**src/rtl/spi_bus_arbiter.sv**
```systemverilog
// spi_bus_arbiter
// Transaction-level front end for the SPI byte engine. Two requesters
// (0 = IMU poller, 1 = configuration master) are arbitrated round-robin. A
// granted transaction is sequenced as START, address byte, 0..MAX_BYTES data
// bytes, STOP, then an SS-high guard gap. Read bytes are returned packed.
//
// Ports
//   clk, rst           single clock, synchronous active-high reset
//   req_valid/ready    per-requester request handshake (ready is one-hot)
//   req_rw             1 = read, 0 = write, one bit per requester
//   req_addr           7-bit register address per requester ([6:0] = req0)
//   req_len            4-bit data byte count per requester ([3:0] = req0)
//   req_wdata          MAX_BYTES write bytes per requester, byte k at [8k+7:8k]
//   resp_valid         one-cycle completion pulse to the owning requester
//   resp_rdata         read bytes of the last transaction (shared)
//   busy               high from accept through the end of the guard gap
//   eng_cmd_*          command to byte engine: 0 = START, 1 = STOP, 2 = XFER
//   eng_done/rx_byte   completion pulse and MISO byte from the engine
module spi_bus_arbiter #(
   parameter int MAX_BYTES    = 6,
   parameter int GUARD_CYCLES = 4
) (
   input  logic                     clk,
   input  logic                     rst,
   input  logic [1:0]               req_valid,
   output logic [1:0]               req_ready,
   input  logic [1:0]               req_rw,
   input  logic [13:0]              req_addr,
   input  logic [7:0]               req_len,
   input  logic [2*8*MAX_BYTES-1:0] req_wdata,
   output logic [1:0]               resp_valid,
   output logic [8*MAX_BYTES-1:0]   resp_rdata,
   output logic                     busy,
   output logic                     eng_cmd_valid,
   input  logic                     eng_cmd_ready,
   output logic [1:0]               eng_cmd,
   output logic [7:0]               eng_tx_byte,
   input  logic                     eng_done,
   input  logic [7:0]               eng_rx_byte
);
   localparam int         IW         = (MAX_BYTES > 1) ? $clog2(MAX_BYTES) : 1;
   localparam int         WB         = 8 * MAX_BYTES;
   localparam logic [3:0] MAX_LEN    = 4'(MAX_BYTES);
   localparam logic [3:0] GUARD_LOAD = 4'(GUARD_CYCLES - 1);
   localparam logic [1:0] CMD_START  = 2'd0;
   localparam logic [1:0] CMD_STOP   = 2'd1;
   localparam logic [1:0] CMD_XFER   = 2'd2;

   typedef enum logic [2:0] {S_IDLE, S_START, S_ADDR, S_DATA, S_STOP, S_GUARD} state_t;
   state_t state, state_nxt;

   logic                      issued;    // command accepted, waiting for eng_done
   logic                      owner;     // requester being served
   logic                      last_gnt;  // requester granted most recently
   logic                      rw;
   logic [6:0]                addr;
   logic [3:0]                remain;    // data bytes still to transfer
   logic [IW-1:0]             idx;       // current data byte index
   logic [MAX_BYTES-1:0][7:0] wdata;
   logic [MAX_BYTES-1:0][7:0] rdata;
   logic [3:0]                guard_cnt;

   logic                      gnt, accept, cmd_done;
   logic [6:0]                sel_addr;
   logic [3:0]                sel_len;
   logic [WB-1:0]             sel_wdata;

   // Arbitration: with both valid, the requester not granted last wins.
   always_comb begin
      gnt       = (req_valid == 2'b11) ? ~last_gnt : req_valid[1];
      accept    = (state == S_IDLE) && (guard_cnt == 4'd0) && (|req_valid);
      req_ready = '0;
      if (accept) req_ready[gnt] = 1'b1;
      sel_addr  = gnt ? req_addr[13:7]         : req_addr[6:0];
      sel_len   = gnt ? req_len[7:4]           : req_len[3:0];
      sel_wdata = gnt ? req_wdata[2*WB-1:WB]   : req_wdata[WB-1:0];
   end

   // eng_done only counts while a command is outstanding.
   assign cmd_done   = issued && eng_done &&
                       (state inside {S_START, S_ADDR, S_DATA, S_STOP});
   assign busy       = (state != S_IDLE);
   assign resp_rdata = rdata;

   always_ff @(posedge clk) begin
      if (rst) state <= S_IDLE;
      else     state <= state_nxt;
   end

   // Next state and engine command outputs. Valid is held until the engine
   // takes the command, then dropped until eng_done.
   always_comb begin
      state_nxt     = state;
      eng_cmd_valid = 1'b0;
      eng_cmd       = CMD_START;
      eng_tx_byte   = 8'h00;
      case (state)
         S_IDLE:  if (accept) state_nxt = S_START;
         S_START: begin
            eng_cmd_valid = ~issued;
            eng_cmd       = CMD_START;
            if (cmd_done) state_nxt = S_ADDR;
         end
         S_ADDR: begin
            eng_cmd_valid = ~issued;
            eng_cmd       = CMD_XFER;
            eng_tx_byte   = {rw, addr};
            if (cmd_done) state_nxt = (remain == 4'd0) ? S_STOP : S_DATA;
         end
         S_DATA: begin
            eng_cmd_valid = ~issued;
            eng_cmd       = CMD_XFER;
            eng_tx_byte   = rw ? 8'h00 : wdata[idx];
            if (cmd_done && remain == 4'd1) state_nxt = S_STOP;
         end
         S_STOP: begin
            eng_cmd_valid = ~issued;
            eng_cmd       = CMD_STOP;
            if (cmd_done) state_nxt = S_GUARD;
         end
         S_GUARD: if (guard_cnt == 4'd0) state_nxt = S_IDLE;
         default: state_nxt = S_IDLE;
      endcase
   end

   always_ff @(posedge clk) begin
      if (rst) begin
         issued     <= 1'b0;
         owner      <= 1'b0;
         last_gnt   <= 1'b1;   // makes requester 0 the preferred one
         rw         <= 1'b0;
         addr       <= '0;
         remain     <= '0;
         idx        <= '0;
         wdata      <= '0;
         rdata      <= '0;
         guard_cnt  <= '0;
         resp_valid <= '0;
      end else begin
         resp_valid <= '0;
         if (accept) begin
            owner    <= gnt;
            last_gnt <= gnt;
            rw       <= req_rw[gnt];
            addr     <= sel_addr;
            remain   <= (sel_len > MAX_LEN) ? MAX_LEN : sel_len;
            idx      <= '0;
            wdata    <= sel_wdata;
            rdata    <= '0;
         end
         if (eng_cmd_valid && eng_cmd_ready) issued <= 1'b1;
         if (cmd_done) begin
            issued <= 1'b0;
            if (state == S_DATA) begin
               if (rw) rdata[idx] <= eng_rx_byte;
               idx    <= idx + 1'b1;
               remain <= remain - 1'b1;
            end
            if (state == S_STOP) begin
               resp_valid[owner] <= 1'b1;
               guard_cnt         <= GUARD_LOAD;
            end
         end else if (state == S_GUARD && guard_cnt != 4'd0) begin
            guard_cnt <= guard_cnt - 1'b1;
         end
      end
   end
endmodule

```
**config.mk**
```make
export PLATFORM = ihp-sg13g2
export DESIGN_NAME = spi_bus_arbiter
export DESIGN_NICKNAME = d
export VERILOG_FILES = /design/src/rtl/spi_bus_arbiter.sv
export SDC_FILE = /design/constraint.sdc
export NUM_CORES = 1
export LEC_CHECK = 0
export BUFFER_PORTS_ARGS = -buffer_cell sg13g2_buf_1
export CORE_ASPECT_RATIO = 1.75
export CORE_UTILIZATION = 55
export CTS_BUF_LIST = sg13g2_buf_4 sg13g2_buf_8
export CTS_CLUSTER_SIZE = 5
export DETAILED_ROUTE_END_ITERATION = 8
export GPL_TIMING_DRIVEN = 0
export PLACE_DENSITY = 0.83
export SYNTH_ARGS = -nofsm -noshare
export SYNTH_HDL_FRONTEND = slang
export SYNTH_SLANG_ARGS = --single-unit
```
**constraint.sdc**
```tcl
create_clock -name clk -period 1.9 [get_ports clk]
set_clock_uncertainty 0.05 [all_clocks]
set_input_delay 0.285 -clock clk [delete_from_list [all_inputs] [get_ports clk]]
set_output_delay 0.285 -clock clk [all_outputs]
set_load 0.02 [all_outputs]
```
# == Yosys cells after proc, flatten, opt, wreduce, memory -nomap -nowiden ==
# Index checks and enable logic that the tools add are counted.
# op_classes
bitwise,4
add_sub_neg,3
order_cmp,7
mux,43
n_eq_ne,14
reduce_logical,24
# ops
operator,count
$mux 48,6
$bwmux 48,1
$mux 4,8
$mux 3,10
$bmux 8 s3,1
$demux 8 s3,1
$mux 8,3
$pmux 3 s6,1
$pmux 8 s2,1
$logic_and 1x1->1,10
$ne 2x2->1 const B,5
$logic_not 4->1,2
$reduce_bool 4->1,2
$sub 4x1->4 const B,2
$mux 7,1
$eq 3x2->1 const B,2
$eq 3x3->1 const B,2
$mux 1,6
$reduce_and 6->1,1
$reduce_or 2->1,3
$eq 4x1->1 const B,1
$gt 4x3->1 const B,1
$lt 1x2->1 const B,2
$lt 3x4->1 const B,1
16 further kinds,22
# word_totals
output_inout_bits,64
reg_bits,123
inputBits,134
elab_cells,117

# == Depth between registers and ports, before layout ==
# Gate-level depths: netlist of the first run.
# depth
depth_word,9
depth_mapped,9
depth_no_buf,6

# == Worst setup path before layout of the first run ==
# Ideal clock, no wire load.
# synth_path
kind,flip-flop to output port
start,register state[1]
end,output port req_ready[1]
slack_ns,0.512
n_path_buf,3
t_arrival_ns,1.053
required_time_ns,1.565
stages_incl_launch_ff,8
path_cell_list,dfrbpq_1 > buf_8 > or3_1 > buf_4 > nor3_2 > buf_8 > nand2_2 > inv_1
# synth_via
elab_chain_len,4
# synth_lines
element,line_no,rtl
start: declaration,50,"state_t state, state_nxt;"
start signal: assignment,87,else state <= state_nxt;
$logic_not 3->1,71,accept = (state == S_IDLE) && (guard_cnt == 4'd0) && (|req_valid);
$logic_and 1x1->1 (2 in series),71,
$mux 2,73,if (accept) req_ready[gnt] = 1'b1;
end: declaration,26,"output logic [1:0] req_ready,"
# No other way between the ends.

# == Worst setup path in the final report of the first run ==
# layout_path
start,register state[2]
end,output port req_ready[1]
# Same word-level chain as after synthesis.

==> results.yml, run 1 <==
run_status:
  outcome: "finished, violations left"
  violations: "max-fanout violations"
logic_synthesis:
  yosysWarnings: 1
  yosysMostFrequentCell: "dfrbpq_1"
  yosysUniqueCellTypes: 37
  synth_top_cell_area_share_pct: 47.3
  synth_commonest_cells: "123 x dfrbpq_1, 122 x nor2_1, 70 x mux2_1"
  yosysSeqAreaShare_pct: 47.3
  syn_area_sq_um: 12700
  synth_flop_cell: "dfrbpq_1"
  yosys-top-cells-area: "dfrbpq_1 47%, mux2_1 10%, nor2_1 6.9%"
  synth-seq-cells: 123
  syn-instance-count: 769
  post-synth-top-area-cell: "dfrbpq_1"
  synth.avg_cell_area_sq_um: 16.6
final_layout:
  fin_cells: 1194
  drive_gt1_share_pct: 13.7
  nFillCells: 1005
  postLayoutCoreUtil_pct: 74.6
  syn2layout_area_growth_pct: 32.0
  final_area_sq_um: 16800
  antenna_cells: 0
  nets: 1325
route:
  drc_errors: 0
  drtIter0Drc: 408
  dr.pass1.iters: 4
  ant_nets: 0
  vias: 6971
  wirelength_um: 32900
  metal2_length_um: 17500
  avgViaCountPerCell: 5.84
  wl_metal4_um: 2890
  dr_wl_metal3_um: 12500
  detail_route.wl_per_cell_um: 27.6
floorplan:
  die_x_um: 150
  fp.coreArea_sq_um: 22500
  die_y_um: 236
  rows: 52
  start_util_pct: 56.5
  die_area_sq_um: 35500
  tap_cells: 0
  ios: 198
power:
  fin_total_pwr_mw: 8.31
  power-per-cell-area_nw_per_um2: 494
  irDropWorstVdd_v: 0.00920
  p_leak_nw: 472
place:
  placement.io_buffers: 195
  gp_congestion: 0.589
  dp_cells: 1135
  hpwl_um: 26500
  placed_cell_area_sq_um: 15400
  place_ws_ps: -297
timing:
  final.setup.tns_ps: 0
  drv_fanout: 1
  fin_crit_sh_pct: 93.8
  drv_slew: 0
  relSlewSlack_pct: 83.6
  hold_ws_ps: 168
  worst_pin_slew_ps: 411
  setup_ws_ps: 117
  min_period_ps: 1780
  fmax_mhz: 561
  finalSetupViolations: 0
  rsz0062_at_grt: "false"
  hold_viol_final: 0
global_routing:
  grt_pass1_vias: 7029
  antenna_found_initial: 0
  grt_pass1_wl_um: 49600
  grt_max_degree: 17
  grt_overflow_total: 0
  track_usage_pct: 12.6
cts:
  clk_latency_ps: 300
  clockBufferDepth: 3
  cts_tree: "built"
  cts.clk_slew.worst_paths_ps: 20
  clock-sinks: 123
  cts-buffers-inserted: 49
  cts-root-buf: "buf_8"
  htree_levels: 5
critical_path:
  crit_chain: "buf_8, buf_8, or3_1, nor3_2, buf_8, buf_8, nand2_2, inv_1, buf_2"
  critPathBufInv: 6
  worstSetupPathType: "flop to output port"
  cp_max_fo: 8
  critical_path_arrival_ps: 1450
  crit_path_max_incr_delay_ps: 180
  cpMaxStageDelayCell: "dfrbpq_2"
  required_ps: 1560
  path_delay_family: "buffers and inverters"
  end_kind: "output port"
  cpMostUsedCell: "buf_8"
  startpoint_type: "flop"
hold_path:
  hp-class: "input port to flop"
run:
  maxCapViolCount: 0
[worst paths after layout]
check                              end                  start  slack [ps]  cells past startpoint
min reg2reg   resp_valid[0]$_SDFF_PP0_     owner$_SDFFE_PP0P_         240                      1
max reg2reg  resp_rdata[20]$_SDFF_PP0_  state[2]$_SDFFE_PP0P_         240                     11
min                issued$_SDFFE_PP0P_          eng_cmd_ready         170                      3
max                       req_ready[1]  state[2]$_SDFFE_PP0P_         120                      9
[per-layer routing]
layer | GRT usage [%] | share of wire (%) | vias to the layer above
Metal1 | - | - | 3476
Metal3 | 16.4 | 38 | 321
Metal4 | 1.65 | 8.8 | 2
Metal2 | 34.4 | 53 | 3172
Metal5 | 0 | 0.012 | -
[cell families after synthesis]
| group | count (synthesis) | share of synthesized area [%] |
|---|---|---|
| and+or+nand+nor | 382 | 26.9 |
| DFF | 123 | 47.3 |
| AOI/OAI and AO/OA | 108 | 8.09 |
| buffers and inverters | 80 | 6.56 |
| muxes | 73 | 10.9 |
| xor gates and xnor gates | 2 | 0.228 |
| other | 1 | 0.0569 |
[where the power goes]
| part | internal (mW) | switching (mW) | total [mW] |
|---|---|---|---|
| logic | 0.698 | 0.808 | 1.51 |
| registers | 3.88 | 0.132 | 4.01 |
| clock network | 1.89 | 0.910 | 2.80 |
| total | 6.46 | 1.85 | 8.31 |
[worst reg2reg max path, stage by stage, from the launching register on]
cell      delay [ps]
dfrbpq_2         180
buf_8             70
buf_8             80
or3_1            180
nand3b_1         150
buf_8            120
buf_16            70
buf_1            150
buf_2            140
buf_1            180
nand3_1           90
a21oi_1           70
[state kept, by name (all words and copies together) (netlist names)]
name,count
issued,1
wdata,48
last_gnt,1
remain,4
resp_valid,2
state,3
resp_rdata,48
rw,1
idx,3
guard_cnt,4
owner,1
addr,7
[area by class of cell]
class                           instances  area, sq um  area share (%)
Buffer                                 63          753            4.47
Clock buffer                           49         1160            6.87
Clock inverter                          5         27.2           0.162
Inverter                               15         87.1           0.517
Multi-Input combinational cell        565         5890            35.0
Sequential cell                       123         6030            35.8
Tie cell                              123          893            5.30
Timing Repair Buffer                  251         2000            11.9
[placed cells by master, fill, tap and decap left out, types with 2 or more instances in the layout]
cell type  Yosys  final
a21o_1         2      2
a21oi_1       68     68
a221oi_1       4      4
a22oi_1       13     13
and2_1         5      5
and3_1         5      5
and4_1         2      2
buf_1         23    254
buf_16         2      4
buf_2         28     37
buf_4          5      6
buf_8          7     62
dfrbpq_1     123    122
inv_1         14     19
mux2_1        70     70
mux4_1         3      3
nand2_1       66     66
nand2_2        5      5
nand2b_1       7      7
nand3_1       53     53
nand3b_1       6      6
nand4_1        4      4
nor2_1       122    120
nor2_2        22     24
nor2b_1        8      8
nor3_1        43     43
nor3_2        22     22
nor4_1         4      4
nor4_2         2      2
o21ai_1       21     21
or2_1          4      4
tiehi          1    123
[timing repair]
item,4_1_cts,5_1_grt
hold buffers,0,0
gates resized for setup,21,21
pin swaps,2,2
setup endpoints to repair,52,10
setup buffers,2,5
No activity file was read; power rests on OpenSTA's default activity.
==> run 2, diff against run 1 <==
--- a/config.mk
+++ b/config.mk
@@ -12,7 +12,7 @@
 export CTS_CLUSTER_SIZE = 5
 export DETAILED_ROUTE_END_ITERATION = 8
 export GPL_TIMING_DRIVEN = 0
-export PLACE_DENSITY = 0.83
+export PLACE_DENSITY_LB_ADDON = 0.12
 export SYNTH_ARGS = -nofsm -noshare
 export SYNTH_HDL_FRONTEND = slang
 export SYNTH_SLANG_ARGS = --single-unit
==> results.yml, run 2 (synthesized netlist as in run 1, its figures left out) <==
critical_path:
  timing.rr.end: "wdata[41]$_SDFFE_PP0P_"
  cpMaxStageDelayCell: "dfrbpq_1"
  crit_chain: "buf_1, buf_2, inv_1, nor2_1, a22oi_1, o21ai_1, buf_1"
  r2r_slack_ps: 230
  critical_path_arrival_ps: 1500
  path_delay_family: "buffers and inverters"
  startpoint_type: "flop"
  cpMostUsedCell: "buf_1"
  rr_worst_depth: 11
  cp_max_fo: 8
  required_ps: 1560
  timing.rr.start: "state[2]$_SDFFE_PP0P_"
  end_kind: "output port"
  critPathBufInv: 4
  crit_path_max_incr_delay_ps: 190
  worstSetupPathType: "flop to output port"
final_layout:
  postLayoutCoreUtil_pct: 74.5
  final_area_sq_um: 16800
  antenna_cells: 0
  nets: 1324
  drive_gt1_share_pct: 14.2
  fin_cells: 1193
  final_cell_mix: "249 x buf_1, 123 x tiehi, 122 x dfrbpq_1, 120 x nor2_1, 70 x mux2_1"
  syn2layout_area_growth_pct: 31.9
  layout_commonest_cell: "buf_1"
cts:
  clock-sinks: 123
  ctsHoldBuffers: 0
  clk_latency_ps: 300
  cts-root-buf: "buf_8"
  cts-buffers-inserted: 49
  htree_levels: 5
  clockBufferDepth: 3
  cts.clk_slew.worst_paths_ps: 20
  cts_tree: "built"
place:
  dp_cells: 1134
  placement.io_buffers: 195
  placed_cell_area_sq_um: 15400
  gp_congestion: 0.572
  hpwl_um: 25300
  place_ws_ps: -286
timing:
  hold_ws_ps: 140
  fin_crit_sh_pct: 96.8
  hold_viol_final: 0
  final.setup.tns_ps: 0
  setup_ws_ps: 60.6
  relSlewSlack_pct: 84.1
  rsz0062_at_grt: "true"
  worst_pin_slew_ps: 398
  finalSetupViolations: 0
  drv_slew: 0
  fmax_mhz: 544
  drv_fanout: 1
  min_period_ps: 1840
hold_path:
  holdPathEnd: "issued$_SDFFE_PP0P_"
  hp-class: "input port to flop"
  min_path_cells: 3
  min_from: "eng_cmd_ready"
route:
  detail_route.wl_per_cell_um: 26.2
  dr.pass1.iters: 4
  avgViaCountPerCell: 5.66
  wl_metal4_um: 2070
  drc_errors: 0
  ant_nets: 0
  vias: 6757
  dr_wl_metal3_um: 12400
  metal2_length_um: 16700
  wirelength_um: 31200
  drtIter0Drc: 341
floorplan:
  rows: 52
  tap_cells: 0
  die_y_um: 236
  start_util_pct: 56.5
  fp.coreArea_sq_um: 22500
  die_area_sq_um: 35500
  ios: 198
  die_x_um: 150
power:
  p_leak_nw: 452
  fin_total_pwr_mw: 8.23
  irDropWorstVdd_v: 0.00723
  power-per-cell-area_nw_per_um2: 490
global_routing:
  track_usage_pct: 11.9
  grt_overflow_total: 0
  grt_max_degree: 17
  grt_pass1_wl_um: 47100
  antenna_found_initial: 0
  grt_pass1_vias: 6801
run_status:
  outcome: "finished, violations left"
  violations: "max-fanout violations"
run:
  maxCapViolCount: 0
==> run 2: layout make-up <==
type / count / area, sq um
Sequential cell: 123 / 6030
Multi-Input combinational cell: 565 / 5890
Fill cell: 1082 / 5740
Timing Repair Buffer: 249 / 1970
Clock buffer: 49 / 1160
Tie cell: 123 / 893
Buffer: 64 / 762
Inverter: 15 / 87.1
Clock inverter: 5 / 27.2
==> run 2: how the worst max path moves through the flow <==
stage / startpoint / end / slack (ps) / cells after the start
after floorplan: state[1]$_SDFFE_PP0P_ / req_ready[1] / 510 / 7
after global placement: guard_cnt[0]$_SDFFE_PP0P_ / req_ready[1] / 210 / 6
after detailed placement: state[2]$_SDFFE_PP0P_ / wdata[5]$_SDFFE_PP0P_ / -290 / 11
after CTS: idx[2]$_SDFF_PP0_ / eng_tx_byte[6] / 10 / 9
after global routing: idx[2]$_SDFF_PP0_ / eng_tx_byte[6] / -4 / 9
final: idx[1]$_SDFF_PP0_ / eng_tx_byte[4] / 60 / 7
==> run 2: what timing repair did <==
item	4_1_cts	5_1_grt
gates resized for setup	25	19
setup buffers	2	3
setup endpoints to repair	30	8
pin swaps	2	2
==> run 2: power breakdown <==
part / switching, mW / internal [mW] / total, mW
Combinational: 0.791 / 0.685 / 1.48
Sequential: 0.114 / 3.88 / 3.99
Clock: 0.881 / 1.89 / 2.77
==> run 2: tightest hold or removal path: cells and delay by family <==
kind	cells	cell delay [ps]
buffers and inverters	1	50
AO/OA/AOI/OAI	1	70
AND/OR/NAND/NOR	1	50
==> run 2: per-layer routing <==
layer	track usage (%)	share of wire, %
Metal2	31.8	54
Metal3	16.5	40
Metal5	0	0
Metal4	0.896	6.6
